--- config.mk ---
export PLATFORM = ihp-sg13g2
export DESIGN_NAME = seg_scan_2c
export DESIGN_NICKNAME = d
export VERILOG_FILES = /design/src/rtl/seg_pkg.sv /design/src/rtl/bcd_to_seg.sv /design/src/rtl/seg_scan_2c.sv
export SDC_FILE = /design/constraint.sdc
export NUM_CORES = 1
export LEC_CHECK = 0
export ABC_AREA = 1
export BUFFER_PORTS_ARGS = -buffer_cell sg13g2_buf_2
export CORE_UTILIZATION = 45
export CTS_BUF_LIST = sg13g2_buf_8
export CTS_CLUSTER_SIZE = 4
export DETAILED_ROUTE_END_ITERATION = 6
export GPL_TIMING_DRIVEN = 0
export HOLD_SLACK_MARGIN = 0.12
export MAX_ROUTING_LAYER = Metal4
export PLACE_DENSITY = 0.65
export SLEW_MARGIN = 20
export SYNTH_ARGS = -nofsm -noshare
export SYNTH_HDL_FRONTEND = slang
export SYNTH_SLANG_ARGS = --single-unit
export TNS_END_PERCENT = 20
--- constraint.sdc ---
create_clock -name clk -period 1.5 [get_ports clk]
set_input_delay 0.15 -clock clk [delete_from_list [all_inputs] [get_ports clk]]
set_output_delay 0.15 -clock clk [all_outputs]
set_load 0.02 [all_outputs]
--- src/rtl/seg_pkg.sv ---
// +----------------------------------------------------------------------------+
// | Module : seg_pkg                                                           |
// | Brief  : Shared segment codes, slot FSM states, and leading-digit helper.  |
// | Rev    : 1.0                                                               |
// +----------------------------------------------------------------------------+
`default_nettype none

package seg_pkg;

    // Cathode codes {g,f,e,d,c,b,a}, active low
    localparam logic [6:0] SEG_0     = 7'h40;
    localparam logic [6:0] SEG_1     = 7'h79;
    localparam logic [6:0] SEG_2     = 7'h24;
    localparam logic [6:0] SEG_3     = 7'h30;
    localparam logic [6:0] SEG_4     = 7'h19;
    localparam logic [6:0] SEG_5     = 7'h12;
    localparam logic [6:0] SEG_6     = 7'h02;
    localparam logic [6:0] SEG_7     = 7'h78;
    localparam logic [6:0] SEG_8     = 7'h00;
    localparam logic [6:0] SEG_9     = 7'h10;
    localparam logic [6:0] SEG_MINUS = 7'h3F;
    localparam logic [6:0] SEG_BLANK = 7'h7F;
    localparam logic [6:0] SEG_ERR   = 7'h06;

    typedef enum logic {BLANK, DRIVE} slot_state_t;

    // Position of the most-significant nonzero nibble; 0 when the value is zero.
    function automatic logic [1:0] msd_pos(input logic [15:0] m);
        if (m[15:12] != 4'd0)     return 2'd3;
        else if (m[11:8] != 4'd0) return 2'd2;
        else if (m[7:4] != 4'd0)  return 2'd1;
        else                      return 2'd0;
    endfunction

endpackage

`default_nettype wire

--- src/rtl/bcd_to_seg.sv ---
// +----------------------------------------------------------------------------+
// | Module : bcd_to_seg                                                        |
// | Brief  : Combinational BCD nibble to active-low 7-segment code; >9 -> 'E'. |
// | Rev    : 1.0                                                               |
// +----------------------------------------------------------------------------+
`default_nettype none

module bcd_to_seg
    import seg_pkg::*;
(
    input  logic [3:0] nib_i,
    output logic [6:0] seg_o
);

    always_comb begin
        seg_o = SEG_ERR;
        case (nib_i)
            4'd0:    seg_o = SEG_0;
            4'd1:    seg_o = SEG_1;
            4'd2:    seg_o = SEG_2;
            4'd3:    seg_o = SEG_3;
            4'd4:    seg_o = SEG_4;
            4'd5:    seg_o = SEG_5;
            4'd6:    seg_o = SEG_6;
            4'd7:    seg_o = SEG_7;
            4'd8:    seg_o = SEG_8;
            4'd9:    seg_o = SEG_9;
            default: seg_o = SEG_ERR;
        endcase
    end

endmodule

`default_nettype wire

--- src/rtl/seg_scan_2c.sv ---
// +----------------------------------------------------------------------------+
// | Module : seg_scan_2c                                                       |
// | Brief  : 4-digit common-anode 7-seg scanner with sign and anti-ghost blank.|
// |          Define SEG_LZ_BLANK_EN to blank leading zeros.                    |
// | Rev    : 1.0                                                               |
// +----------------------------------------------------------------------------+
`default_nettype none

module seg_scan_2c
    import seg_pkg::*;
#(
    parameter int REFRESH_DIV = 100000,
    parameter int BLANK_CYC   = 16
) (
    input  logic        clk,
    input  logic        rst_n,
    input  logic [15:0] Din,
    input  logic        sign,
    input  logic        ld,
    output logic [3:0]  an,
    output logic [6:0]  seg,
    output logic        dp,
    output logic        frame
);

    localparam int CW = (REFRESH_DIV > 2) ? $clog2(REFRESH_DIV) : 1;
    typedef logic [CW-1:0] cnt_t;
    localparam cnt_t CNT_LAST       = cnt_t'(REFRESH_DIV - 1);
    localparam cnt_t CNT_BLANK_LAST = cnt_t'(BLANK_CYC - 1);

    slot_state_t state_q, state_d;
    cnt_t        cnt_q, cnt_d;
    logic [1:0]  idx_q, idx_d;
    logic [15:0] shadow_mag_q, shadow_mag_d, disp_mag_q, disp_mag_d;
    logic        shadow_sign_q, shadow_sign_d, disp_sign_q, disp_sign_d;
    logic [3:0]  an_q, an_d;
    logic [6:0]  seg_q, seg_d;
    logic        frame_q, frame_d;

    logic        slot_end, wrap;
    logic [3:0]  nib;
    logic [6:0]  nib_seg, digit_seg;

    bcd_to_seg u_dec (
        .nib_i (nib),
        .seg_o (nib_seg)
    );

    always_ff @(posedge clk or negedge rst_n) begin
        if (!rst_n) begin
            state_q       <= BLANK;
            cnt_q         <= '0;
            idx_q         <= 2'd0;
            shadow_mag_q  <= 16'd0;
            shadow_sign_q <= 1'b0;
            disp_mag_q    <= 16'd0;
            disp_sign_q   <= 1'b0;
            an_q          <= 4'hF;
            seg_q         <= SEG_BLANK;
            frame_q       <= 1'b0;
        end else begin
            state_q       <= state_d;
            cnt_q         <= cnt_d;
            idx_q         <= idx_d;
            shadow_mag_q  <= shadow_mag_d;
            shadow_sign_q <= shadow_sign_d;
            disp_mag_q    <= disp_mag_d;
            disp_sign_q   <= disp_sign_d;
            an_q          <= an_d;
            seg_q         <= seg_d;
            frame_q       <= frame_d;
        end
    end

    always_comb begin
        slot_end = (cnt_q == CNT_LAST);
        wrap     = slot_end && (idx_q == 2'd3);
        cnt_d    = slot_end ? '0 : cnt_q + 1'b1;
        idx_d    = slot_end ? idx_q + 2'd1 : idx_q;
        frame_d  = wrap;

        state_d = state_q;
        case (state_q)
            BLANK:   if (cnt_q == CNT_BLANK_LAST) state_d = DRIVE;
            DRIVE:   if (slot_end)                state_d = BLANK;
            default: state_d = BLANK;
        endcase

        shadow_mag_d  = ld ? Din  : shadow_mag_q;
        shadow_sign_d = ld ? sign : shadow_sign_q;
        // A strobe coinciding with the wrap bypasses the shadow so it shows this frame
        disp_mag_d    = disp_mag_q;
        disp_sign_d   = disp_sign_q;
        if (wrap) begin
            disp_mag_d  = ld ? Din  : shadow_mag_q;
            disp_sign_d = ld ? sign : shadow_sign_q;
        end
    end

    // Outputs are built from next-state values so the registered pins track the FSM
    always_comb begin
        nib = 4'd0;
        case (idx_d)
            2'd0: nib = disp_mag_d[3:0];
            2'd1: nib = disp_mag_d[7:4];
            2'd2: nib = disp_mag_d[11:8];
            2'd3: nib = disp_mag_d[15:12];
            default: nib = 4'd0;
        endcase
    end

`ifdef SEG_LZ_BLANK_EN
    logic [1:0] msd;
    always_comb begin
        msd       = msd_pos(disp_mag_d);
        digit_seg = SEG_BLANK;
        if (disp_sign_d && ((msd == 2'd3 && idx_d == 2'd3) ||
                            (msd != 2'd3 && idx_d == msd + 2'd1)))
            digit_seg = SEG_MINUS;
        else if (idx_d <= msd)
            digit_seg = nib_seg;
    end
`else
    always_comb begin
        digit_seg = nib_seg;
        if (disp_sign_d && idx_d == 2'd3)
            digit_seg = SEG_MINUS;
    end
`endif

    always_comb begin
        an_d  = 4'hF;
        seg_d = SEG_BLANK;
        if (state_d == DRIVE) begin
            an_d  = ~(4'b0001 << idx_d);
            seg_d = digit_seg;
        end
    end

    assign an    = an_q;
    assign seg   = seg_q;
    assign dp    = 1'b1;
    assign frame = frame_q;

endmodule

`default_nettype wire

==> results.ini, run 1 <==
[sta]
worst_slack_ns=-0.1909
slew_viol_final=0
fin_tns_setup_ns=-1.347
fin_crit_ns=1.691
setup_viol=10
hold_viol=0
rsz0062_at_grt=yes
drv_fanout=1
slew_headroom=0.8700
period_share=1.127
fin_skew_ns=0.004979
tightestPinTransition_ns=0.3259
max_freq_ghz=0.5914

[setup_path]
critPathArrivalTime_ns=1.79
critical_path_class=reg2reg
cp.required_ns=1.60
crit_fanout=5
cp-start-kind=flop
end_kind=flop

[synthesis]
syn-num-nets=363
synth-simple-area-share=0.2755
synth.avg_cell_area_sq_um=16.26
synthDominantCellAreaShare=0.5797
ys.flop_type=dfrbpq_1
ys_warn_count=1
synthTopCellsByCount=dfrbpq_1, inv_1, nand2_1, nor2_1, nand2b_1
synth_xor_area_frac=0.02602
synth_cell_type_count=27
ys_top_cells_by_area=dfrbpq_1, nand2_1, inv_1, nand2b_1, nor2_1
synth_comb_area_leader=simple AND/OR/NAND/NOR gates
synth_compound_area_frac=0.04977
yosys.area.top_type=dfrbpq_1
yosys_register_bits=66
netlist_instances=343
yosysMostFrequentCell=dfrbpq_1
netlist_area_sq_mm=0.005577
yosys-mux-area-fraction=0.006506
ys_seq_area_frac=0.5797

[pwr]
swShare=0.1519
pwr-share-clk=0.359
p_comb_frac=0.027
seqPwrFrac=0.613
leakage_nw=360.5
p_per_area_mw_per_mm2=535.9
p_int_w=0.003215
ir_drop_mv=12.96
power.switching_w=0.0005760

[detailed_routing]
vias=2533
avgViaCountPerCell=5.288
ant_nets=0
wl_per_cell_microns=20.19
dr_wl_metal4_microns=351
drc=0
dr_wl_metal3_microns=4206
wirelength_microns=9672
dr.pass1.iters=4
wl_metal2_microns=5114
drt-initial-drc-count=118

[outcome]
status=complete, but fails checks
violations=fanout limit, setup timing

[global_route]
grt_remaining_overflow=0
grt_pass1_wl_microns=16120
grt_max_degree=17
grt_usage=0.09204
antenna_found_initial=0
gr-usage-metal4=0.001512
metal3_usage=0.1004
grt.busiest_layer=Metal2
use_metal2=0.1715
grt_pass1_vias=2743

[place]
port-buffer-count=31
placed_cell_area_sq_mm=0.005989
post-dp-hpwl_microns=6355
gp_congestion=0.5758

[clock_tree]
postCtsHoldBufs=0
clock-root-buffer=buf_8
clk_pin_slew_ns=0.03
cts_htree_levels=4
cts_buffers=17
clkLatencyLatePin_ns=0.22
cts_tree=done
clock_path_buffers=2
clock_sinks=66

[floorplan]
initial_core_util=0.4589
rows=29
core-area_sq_mm=0.01215
die_w_microns=146.3
nWellTaps=0
fp.dieArea_sq_mm=0.02141
die_h_microns=146.3
io_pins=33

[layout]
final_cell_area_sq_mm=0.007074
area_delta_synth_final_pct=26.84
layout-drive-gt1-share=0.2923
finalNetCount=487
diodes=0

[worst_hold_path]
hold_path.class=in2reg

[job]
drv_cap=0

-- stage by stage --
step | setup WS (ns) | hold slack, ns | util | power, W | instances
after CTS | -0.07348 | 0.1378 | 0.5738 | 0.003819 | 471
final | -0.1909 | 0.1542 | 0.5820 | 0.003791 | 479
after global routing | -0.3167 | 0.1464 | 0.5820 | 0.003918 | 479
after detailed placement | -0.2719 | 0.2729 | 0.4928 | 0.002446 | 392
after global placement | -0.2289 | 0.2672 | 0.4820 | 0.002436 | 374
after floorplan | 0.06608 | 0.2470 | - | 0.002388 | 343
-- worst max-delay path, stage by stage, from the launching register on --
cell,delay [ns]
dfrbpq_2,0.19
nand2_2,0.06
nor2b_2,0.07
nand2_2,0.08
nor2_2,0.08
buf_1,0.09
nand3_1,0.11
buf_4,0.11
xnor2_1,0.12
nor2_2,0.15
buf_1,0.11
nand2_1,0.05
nand2_1,0.04
nor2_2,0.06
nand3_1,0.06
nand3_1,0.10
a21oi_1,0.09
-- layout by cell type, fill, tap and decap left out, drive strengths merged, types with 2 or more instances in the layout --
| master | netlist | routed |
|---|---|---|
| a21o | 2 | 2 |
| a21oi | 9 | 9 |
| buf | 8 | 130 |
| dfrbpq | 66 | 66 |
| inv | 51 | 65 |
| mux2 | 2 | 2 |
| nand2 | 61 | 61 |
| nand2b | 29 | 29 |
| nand3 | 9 | 9 |
| nand4 | 10 | 10 |
| nor2 | 47 | 47 |
| nor2b | 5 | 5 |
| nor3 | 13 | 13 |
| o21ai | 17 | 17 |
| xnor2 | 5 | 5 |
| xor2 | 5 | 5 |
-- routing by layer --
metal   share of wire  vias up
Metal4          0.036        0
Metal1              -     1380
Metal2           0.53     1102
Metal5              0        -
Metal3           0.43       51
-- power groups by stage --
stage	Sequential [W]	Clock [W]	Combinational, W
global placement	0.00234	0	0.0000943
CTS	0.00232	0.00139	0.000106
finish	0.00232	0.00136	0.000104
global route	0.00233	0.00147	0.000121
detailed placement	0.00234	0	0.000106
floorplan	0.00234	0	0.0000476
-- logic make-up (layout without fill, tap and decap cells) --
| kind of cell | after synthesis | in the layout |
|---|---|---|
| buffers and inverters | 59 | 195 |
| muxes | 2 | 2 |
| xor gates and xnor gates | 10 | 10 |
| and+or+nand+nor | 176 | 176 |
| DFF | 66 | 66 |
| AOI/OAI and AO/OA | 29 | 29 |
| other | 1 | 1 |
-- area by class of cell --
type                    count  area [sq um]
clock buffers              17         401.0
plain buffers               8         61.69
inverters                  51         288.5
flip-flops and latches     66          3257
tie cells                   1         7.258
fillers                   675          5080
repair buffers            105         881.8
clock inverters            14         76.20
multi-input cells         217          2101
-- path summary, 6_finish.rpt --
kind | slack, ns | end | depth (start not counted) | startpoint
hold / removal | 0.15 | shadow_mag_q[2] | 2 | Din[2]
setup / recovery | -0.19 | seg[3] | 16 | cnt_q[0]
hold reg to reg | 0.29 | disp_mag_q[12] | 2 | disp_mag_q[12]
setup reg to reg | -0.19 | seg[3] | 16 | cnt_q[0]
max in group asynchronous | 0.51 | cnt_q[14] | 5 | rst_n
min in group asynchronous | 0.26 | state_q | 2 | rst_n
-- what timing repair did --
action / 4_1_cts / 5_1_grt
gates resized for setup: 45 / 16
endpoints found under the setup margin: 15 / 19
setup buffers: 48 / 17
pin swaps: 26 / 25
-- state kept, by name, indices dropped and copies added (netlist names) --
name	cells
an	4
cnt_q	17
disp_mag_q	16
disp_sign_q	1
frame	1
idx_q	2
seg	7
shadow_mag_q	16
shadow_sign_q	1
state_q	1
Power figures use the tool's default switching activity.
==> run 2, diff against run 1 <==
--- a/config.mk
+++ b/config.mk
@@ -14,7 +14,8 @@
 export GPL_TIMING_DRIVEN = 0
 export HOLD_SLACK_MARGIN = 0.12
 export MAX_ROUTING_LAYER = Metal4
-export PLACE_DENSITY = 0.65
+export PLACE_DENSITY = 0.62
+export RECOVER_POWER = 50
 export SLEW_MARGIN = 20
 export SYNTH_ARGS = -nofsm -noshare
 export SYNTH_HDL_FRONTEND = slang
==> constraint.sdc (replaced) <==
create_clock -name clk -period 2.1 [get_ports clk]
set_input_delay 0.21 -clock clk [delete_from_list [all_inputs] [get_ports clk]]
set_output_delay 0.21 -clock clk [all_outputs]
set_load 0.02 [all_outputs]
==> run 2 against run 1 <==
Against the previous run: the flow finishes with violations (fanout limit); clock power shrank 28%; via count is 11% lower; die area stayed put; largest power group unchanged; final area down 8.8%; utilization fell by 5.1 points; count of clock-buffer cells in the layout is the same.
==> results.ini, run 2 (synthesis results as in run 1) <==
[sta]
fin_skew_ns=0.003565
period_share=0.8539
drv_fanout=1
fin_tns_setup_ns=0
holdWs_ns=0.1996
max_freq_ghz=0.5576
hold_viol=0
setup_viol=0
tightestPinTransition_ns=0.3204
rsz0062_at_grt=no
fin_crit_ns=1.793
slew_headroom=0.8722
slew_viol_final=0

[layout]
diodes=0
stdcell_count=424
regMostFlops=cnt_q
layout_commonest_cell=dfrbpq_1
mostFrequentLayoutCells=dfrbpq_1, inv_1, nand2_1
finalNetCount=432
largest_register_ffs=17
area_delta_synth_final_pct=15.68
reg.largest.list=cnt_q (17), disp_mag_q (16), shadow_mag_q (16)
fin_util=0.5308
nFillCells=729
layout-drive-gt1-share=0.1627

[setup_path]
rrSetupSlack_ns=0.31
worst_path_most_repeated_cell=buf_1
crit_fanout=8
worstRegToRegCells=13
cp-start-kind=flop
end_kind=flop
slowest_delay_ns=0.27
rr_endpoint=seg[1]
cp.required_ns=2.20
path_cells=buf_1 > buf_1 > nand4_1 > buf_2 > buf_1 > nand2_1 > o21ai_1 > nand2b_1 > nand2_1 > nor2_2 > inv_1 > a21o_1 > a21oi_1
r2r_start=idx_q[1]
critical_path_class=reg2reg
critPathArrivalTime_ns=1.89
slowest_stage=nand4_1

[outcome]
status=complete, but fails checks
violations=fanout limit

[floorplan]
io_pins=33
die_w_microns=146.3
fp.dieArea_sq_mm=0.02141
core-area_sq_mm=0.01215
die_h_microns=146.3
nWellTaps=0
initial_core_util=0.4589
rows=29

[worst_hold_path]
min_path_cells=2
min_to=shadow_mag_q[2]
hold_path.class=in2reg
hp-start=Din[2]

[detailed_routing]
dr.pass1.iters=6
drc=0
wirelength_microns=8731
drt-initial-drc-count=110
wl_per_cell_microns=20.59
vias=2265
ant_nets=0
avgViaCountPerCell=5.342

[clock_tree]
clkLatencyLatePin_ns=0.23
clk_pin_slew_ns=0.03
clock-root-buffer=buf_8
postCtsHoldBufs=0
clock_sinks=66
cts_setup_buffers=0
clock_path_buffers=2
cts_htree_levels=4
post_cts_resize_count=0
cts_tree=done
cts_buffers=17

[place]
port-buffer-count=31
gp_congestion=0.5745
dp_cells=393
post-dp-hpwl_microns=6519

[global_route]
grt_max_degree=17
gr-usage-metal4=0
grt_pass1_wl_microns=14810
grt.busiest_layer=Metal2
grt_remaining_overflow=0
grt_pass1_vias=2439
use_metal2=0.1488
grt_usage=0.08515
antenna_found_initial=0
metal3_usage=0.1014

[pwr]
p_per_area_mw_per_mm2=419.4
leakage_nw=382.6
ir_drop_mv=6.478

[job]
drv_cap=0

run 2: cell count changes in the layout (fill, tap and decap cells not counted), moves of 4 or more:
cell	change
nand2_1	+18
nor2_1	+8
inv_1	+4
dfrbpq_2	-13
buf_1	-29
nor2_2	-8
inv_2	-4
dfrbpq_1	+13
buf_2	-22
nand2_2	-18
run 2: layer usage:
metal / vias up / wire length (microns)
Metal5: - / 0
Metal4: 0 / 94
Metal3: 17 / 4047
Metal2: 977 / 4589
Metal1: 1271 / -
run 2: worst max-delay path, delay by kind of cell (launching register included):
family                 cells  cell delay (ns)
buffers and inverters      5             0.67
AND/OR/NAND/NOR            5             0.57
AO/OA/AOI/OAI              3             0.26
flip-flops                 1             0.17
run 2: power breakdown:
group          total [W]  internal (W)  switching (W)
Sequential       0.00166       0.00165     0.00000428
Combinational  0.0000744     0.0000321      0.0000423
Clock           0.000973      0.000608       0.000365
Total            0.00271       0.00229       0.000412
run 2: final cells by class:
type                            count  area [sq um]  share of cell area
Multi-Input combinational cell    217          1996              0.3093
Inverter                           51         281.2             0.04359
Clock inverter                     14         76.20             0.01181
Tie cell                            1         7.258            0.001125
Sequential cell                    66          3233              0.5011
Clock buffer                       17         401.0             0.06215
Timing Repair Buffer               50         397.4             0.06159
Buffer                              8         59.88            0.009280
run 2: how the worst max path moves through the flow:
stage	startpoint	end	slack, ns	cells past startpoint
after floorplan	cnt_q[0]	seg[1]	0.67	13
after global placement	cnt_q[0]	seg[1]	0.35	14
after detailed placement	cnt_q[0]	seg[1]	0.32	15
after CTS	cnt_q[0]	seg[1]	0.30	15
after global routing	idx_q[1]	seg[1]	0.10	13
final	idx_q[1]	seg[1]	0.31	13
run 2: per-stage QoR:
step | cell area, sq um | power, W | setup WS [ns]
finish | 6452 | 0.002706 | 0.3067
detailed placement | 5997 | 0.001748 | 0.3178
floorplan | 5577 | 0.001706 | 0.6661
global placement | 5859 | 0.001740 | 0.3512
global route | 6452 | 0.002802 | 0.1021
CTS | 6474 | 0.002724 | 0.3025
==> run 3, diff against run 2 <==
--- a/config.mk
+++ b/config.mk
@@ -7,14 +7,13 @@
 export LEC_CHECK = 0
 export ABC_AREA = 1
 export BUFFER_PORTS_ARGS = -buffer_cell sg13g2_buf_2
-export CORE_UTILIZATION = 45
+export CORE_UTILIZATION = 50
 export CTS_BUF_LIST = sg13g2_buf_8
 export CTS_CLUSTER_SIZE = 4
 export DETAILED_ROUTE_END_ITERATION = 6
 export GPL_TIMING_DRIVEN = 0
 export HOLD_SLACK_MARGIN = 0.12
-export MAX_ROUTING_LAYER = Metal4
-export PLACE_DENSITY = 0.62
+export PLACE_DENSITY = 0.69
 export RECOVER_POWER = 50
 export SLEW_MARGIN = 20
 export SYNTH_ARGS = -nofsm -noshare
==> run 3 against run 2 <==
Against the previous run: the flow still finishes with violations (fanout limit); critical endpoint is now seg[3]; worst hold slack gained 0.0048 ns; critical path depth grew 1; clock skew is essentially flat.
==> results.ini, run 3 (synthesis results as in run 1) <==
[setup_path]
cp-start-kind=flop
critPathArrivalTime_ns=1.87
end_kind=flop
rr_endpoint=seg[3]
rrSetupSlack_ns=0.33
r2r_start=cnt_q[0]
crit_fanout=8
critical_path_class=reg2reg
cp.required_ns=2.20
worstRegToRegCells=14
crit_end=seg[3]
cp-startpoint=cnt_q[0]

[sta]
hold_viol=0
fin_tns_setup_ns=0
period_share=0.8443
setup_viol=0
fin_crit_ns=1.773
worst_slack_ns=0.3270
max_freq_ghz=0.5640
slew_headroom=0.8752
fin_skew_ns=0.003725
slew_viol_final=0
tightestPinTransition_ns=0.3130
drv_fanout=1
rsz0062_at_grt=no

[floorplan]
rows=27
fp.dieArea_sq_mm=0.01977
die_w_microns=140.6
nWellTaps=0
io_pins=33
core-area_sq_mm=0.01073
die_h_microns=140.6
initial_core_util=0.5199

[detailed_routing]
avgViaCountPerCell=5.359
ant_nets=0
dr_wl_metal4_microns=56
drc=0
wl_per_cell_microns=19.78
dr_wl_metal3_microns=3798
drt-initial-drc-count=112
wl_metal2_microns=4510
vias=2267
wirelength_microns=8366
dr.pass1.iters=4

[global_route]
grt_pass1_wl_microns=13990
grt_remaining_overflow=0
grt_max_degree=17
grt_pass1_vias=2381
antenna_found_initial=0
grt_usage=0.06351

[clock_tree]
cts_tree=done
clock_sinks=66
post_cts_resize_count=0
cts_htree_levels=4
cts_setup_buffers=0
clkLatencyLatePin_ns=0.23
clock-root-buffer=buf_8
clock_path_buffers=2
postCtsHoldBufs=0
cts_buffers=17
clk_pin_slew_ns=0.03

[place]
gp_congestion=0.4557
placed_cell_area_sq_mm=0.005989
post-dp-hpwl_microns=6402
port-buffer-count=31
post-place-ws_ns=0.3295

[worst_hold_path]
hold_path.class=in2reg

[outcome]
status=complete, but fails checks
violations=fanout limit

[layout]
area_delta_synth_final_pct=15.52
finalNetCount=431
layout_commonest_cell=dfrbpq_1
mostFrequentLayoutCells=dfrbpq_1, inv_1, nand2_1
regMostFlops=cnt_q
nFillCells=578
final_cell_area_sq_mm=0.006443
layout-drive-gt1-share=0.1608
largest_register_ffs=17
diodes=0
reg.largest.list=cnt_q (17), disp_mag_q (16), shadow_mag_q (16)

[pwr]
ir_drop_mv=6.672
leakage_nw=304.1
p_per_area_mw_per_mm2=419.5

[job]
drv_cap=0

-- run 3: cell types whose count changed in the layout (fill, tap and decap cells not counted), sizes merged --
cell and delta:
buf -1
-- run 3: worst min-delay path by stage --
stage	slack (ns)	end	cells after the start	start
4_1_cts	0.20	shadow_mag_q[1]	2	Din[1]
5_1_grt	0.20	shadow_mag_q[2]	2	Din[2]
3_3_place_gp	0.27	cnt_q[0]	1	cnt_q[0]
6_report	0.20	shadow_mag_q[1]	2	Din[1]
3_5_place_dp	0.27	cnt_q[0]	1	cnt_q[0]
2_1_floorplan	0.26	cnt_q[0]	1	cnt_q[0]
-- run 3: per-stage QoR --
stage	utilization	instances	hold WS (ns)	total power, W
final	0.6005	423	0.2044	0.002703
after global routing	0.6005	423	0.2032	0.002788
after CTS	0.6027	423	0.2031	0.002720
after detailed placement	0.5583	392	0.2717	0.001748
after global placement	0.5461	374	0.2673	0.001739
after floorplan	-	343	0.2578	0.001706
-- run 3: per-layer routing --
layer | vias to the layer above | share of wire | GRT usage
Metal1 | 1268 | - | -
Metal2 | 980 | 0.54 | 0.1623
Metal3 | 19 | 0.45 | 0.09914
Metal4 | 0 | 0.0067 | 0
Metal5 | - | 0 | 0
-- run 3: critical path: stages, from the launching register on --
cell,delay [ns]
dfrbpq_1,0.21
nand2_2,0.10
nor2b_2,0.08
nand2_2,0.08
nor2_2,0.08
nand4_1,0.20
buf_2,0.15
buf_1,0.15
nand2_1,0.07
nand2_2,0.08
a21oi_1,0.09
nand2_1,0.12
nand3_1,0.06
nand3_1,0.11
a21oi_1,0.09
-- run 3: area by class of cell --
| type | instances | area, sq um | share of cell area |
|---|---|---|---|
| Buffer | 8 | 59.88 | 0.009293 |
| Timing Repair Buffer | 49 | 388.3 | 0.06026 |
| Clock inverter | 14 | 76.20 | 0.01183 |
| Tie cell | 1 | 7.258 | 0.001126 |
| Sequential cell | 66 | 3233 | 0.5018 |
| Inverter | 51 | 281.2 | 0.04365 |
| Clock buffer | 17 | 401.0 | 0.06224 |
| Multi-Input combinational cell | 217 | 1996 | 0.3098 |
-- run 3: power breakdown --
group          internal [W]  total [W]  switching (W)
Clock              0.000608   0.000970       0.000362
Sequential          0.00165    0.00166     0.00000424
Combinational     0.0000318  0.0000741      0.0000423
Total               0.00229    0.00270       0.000409
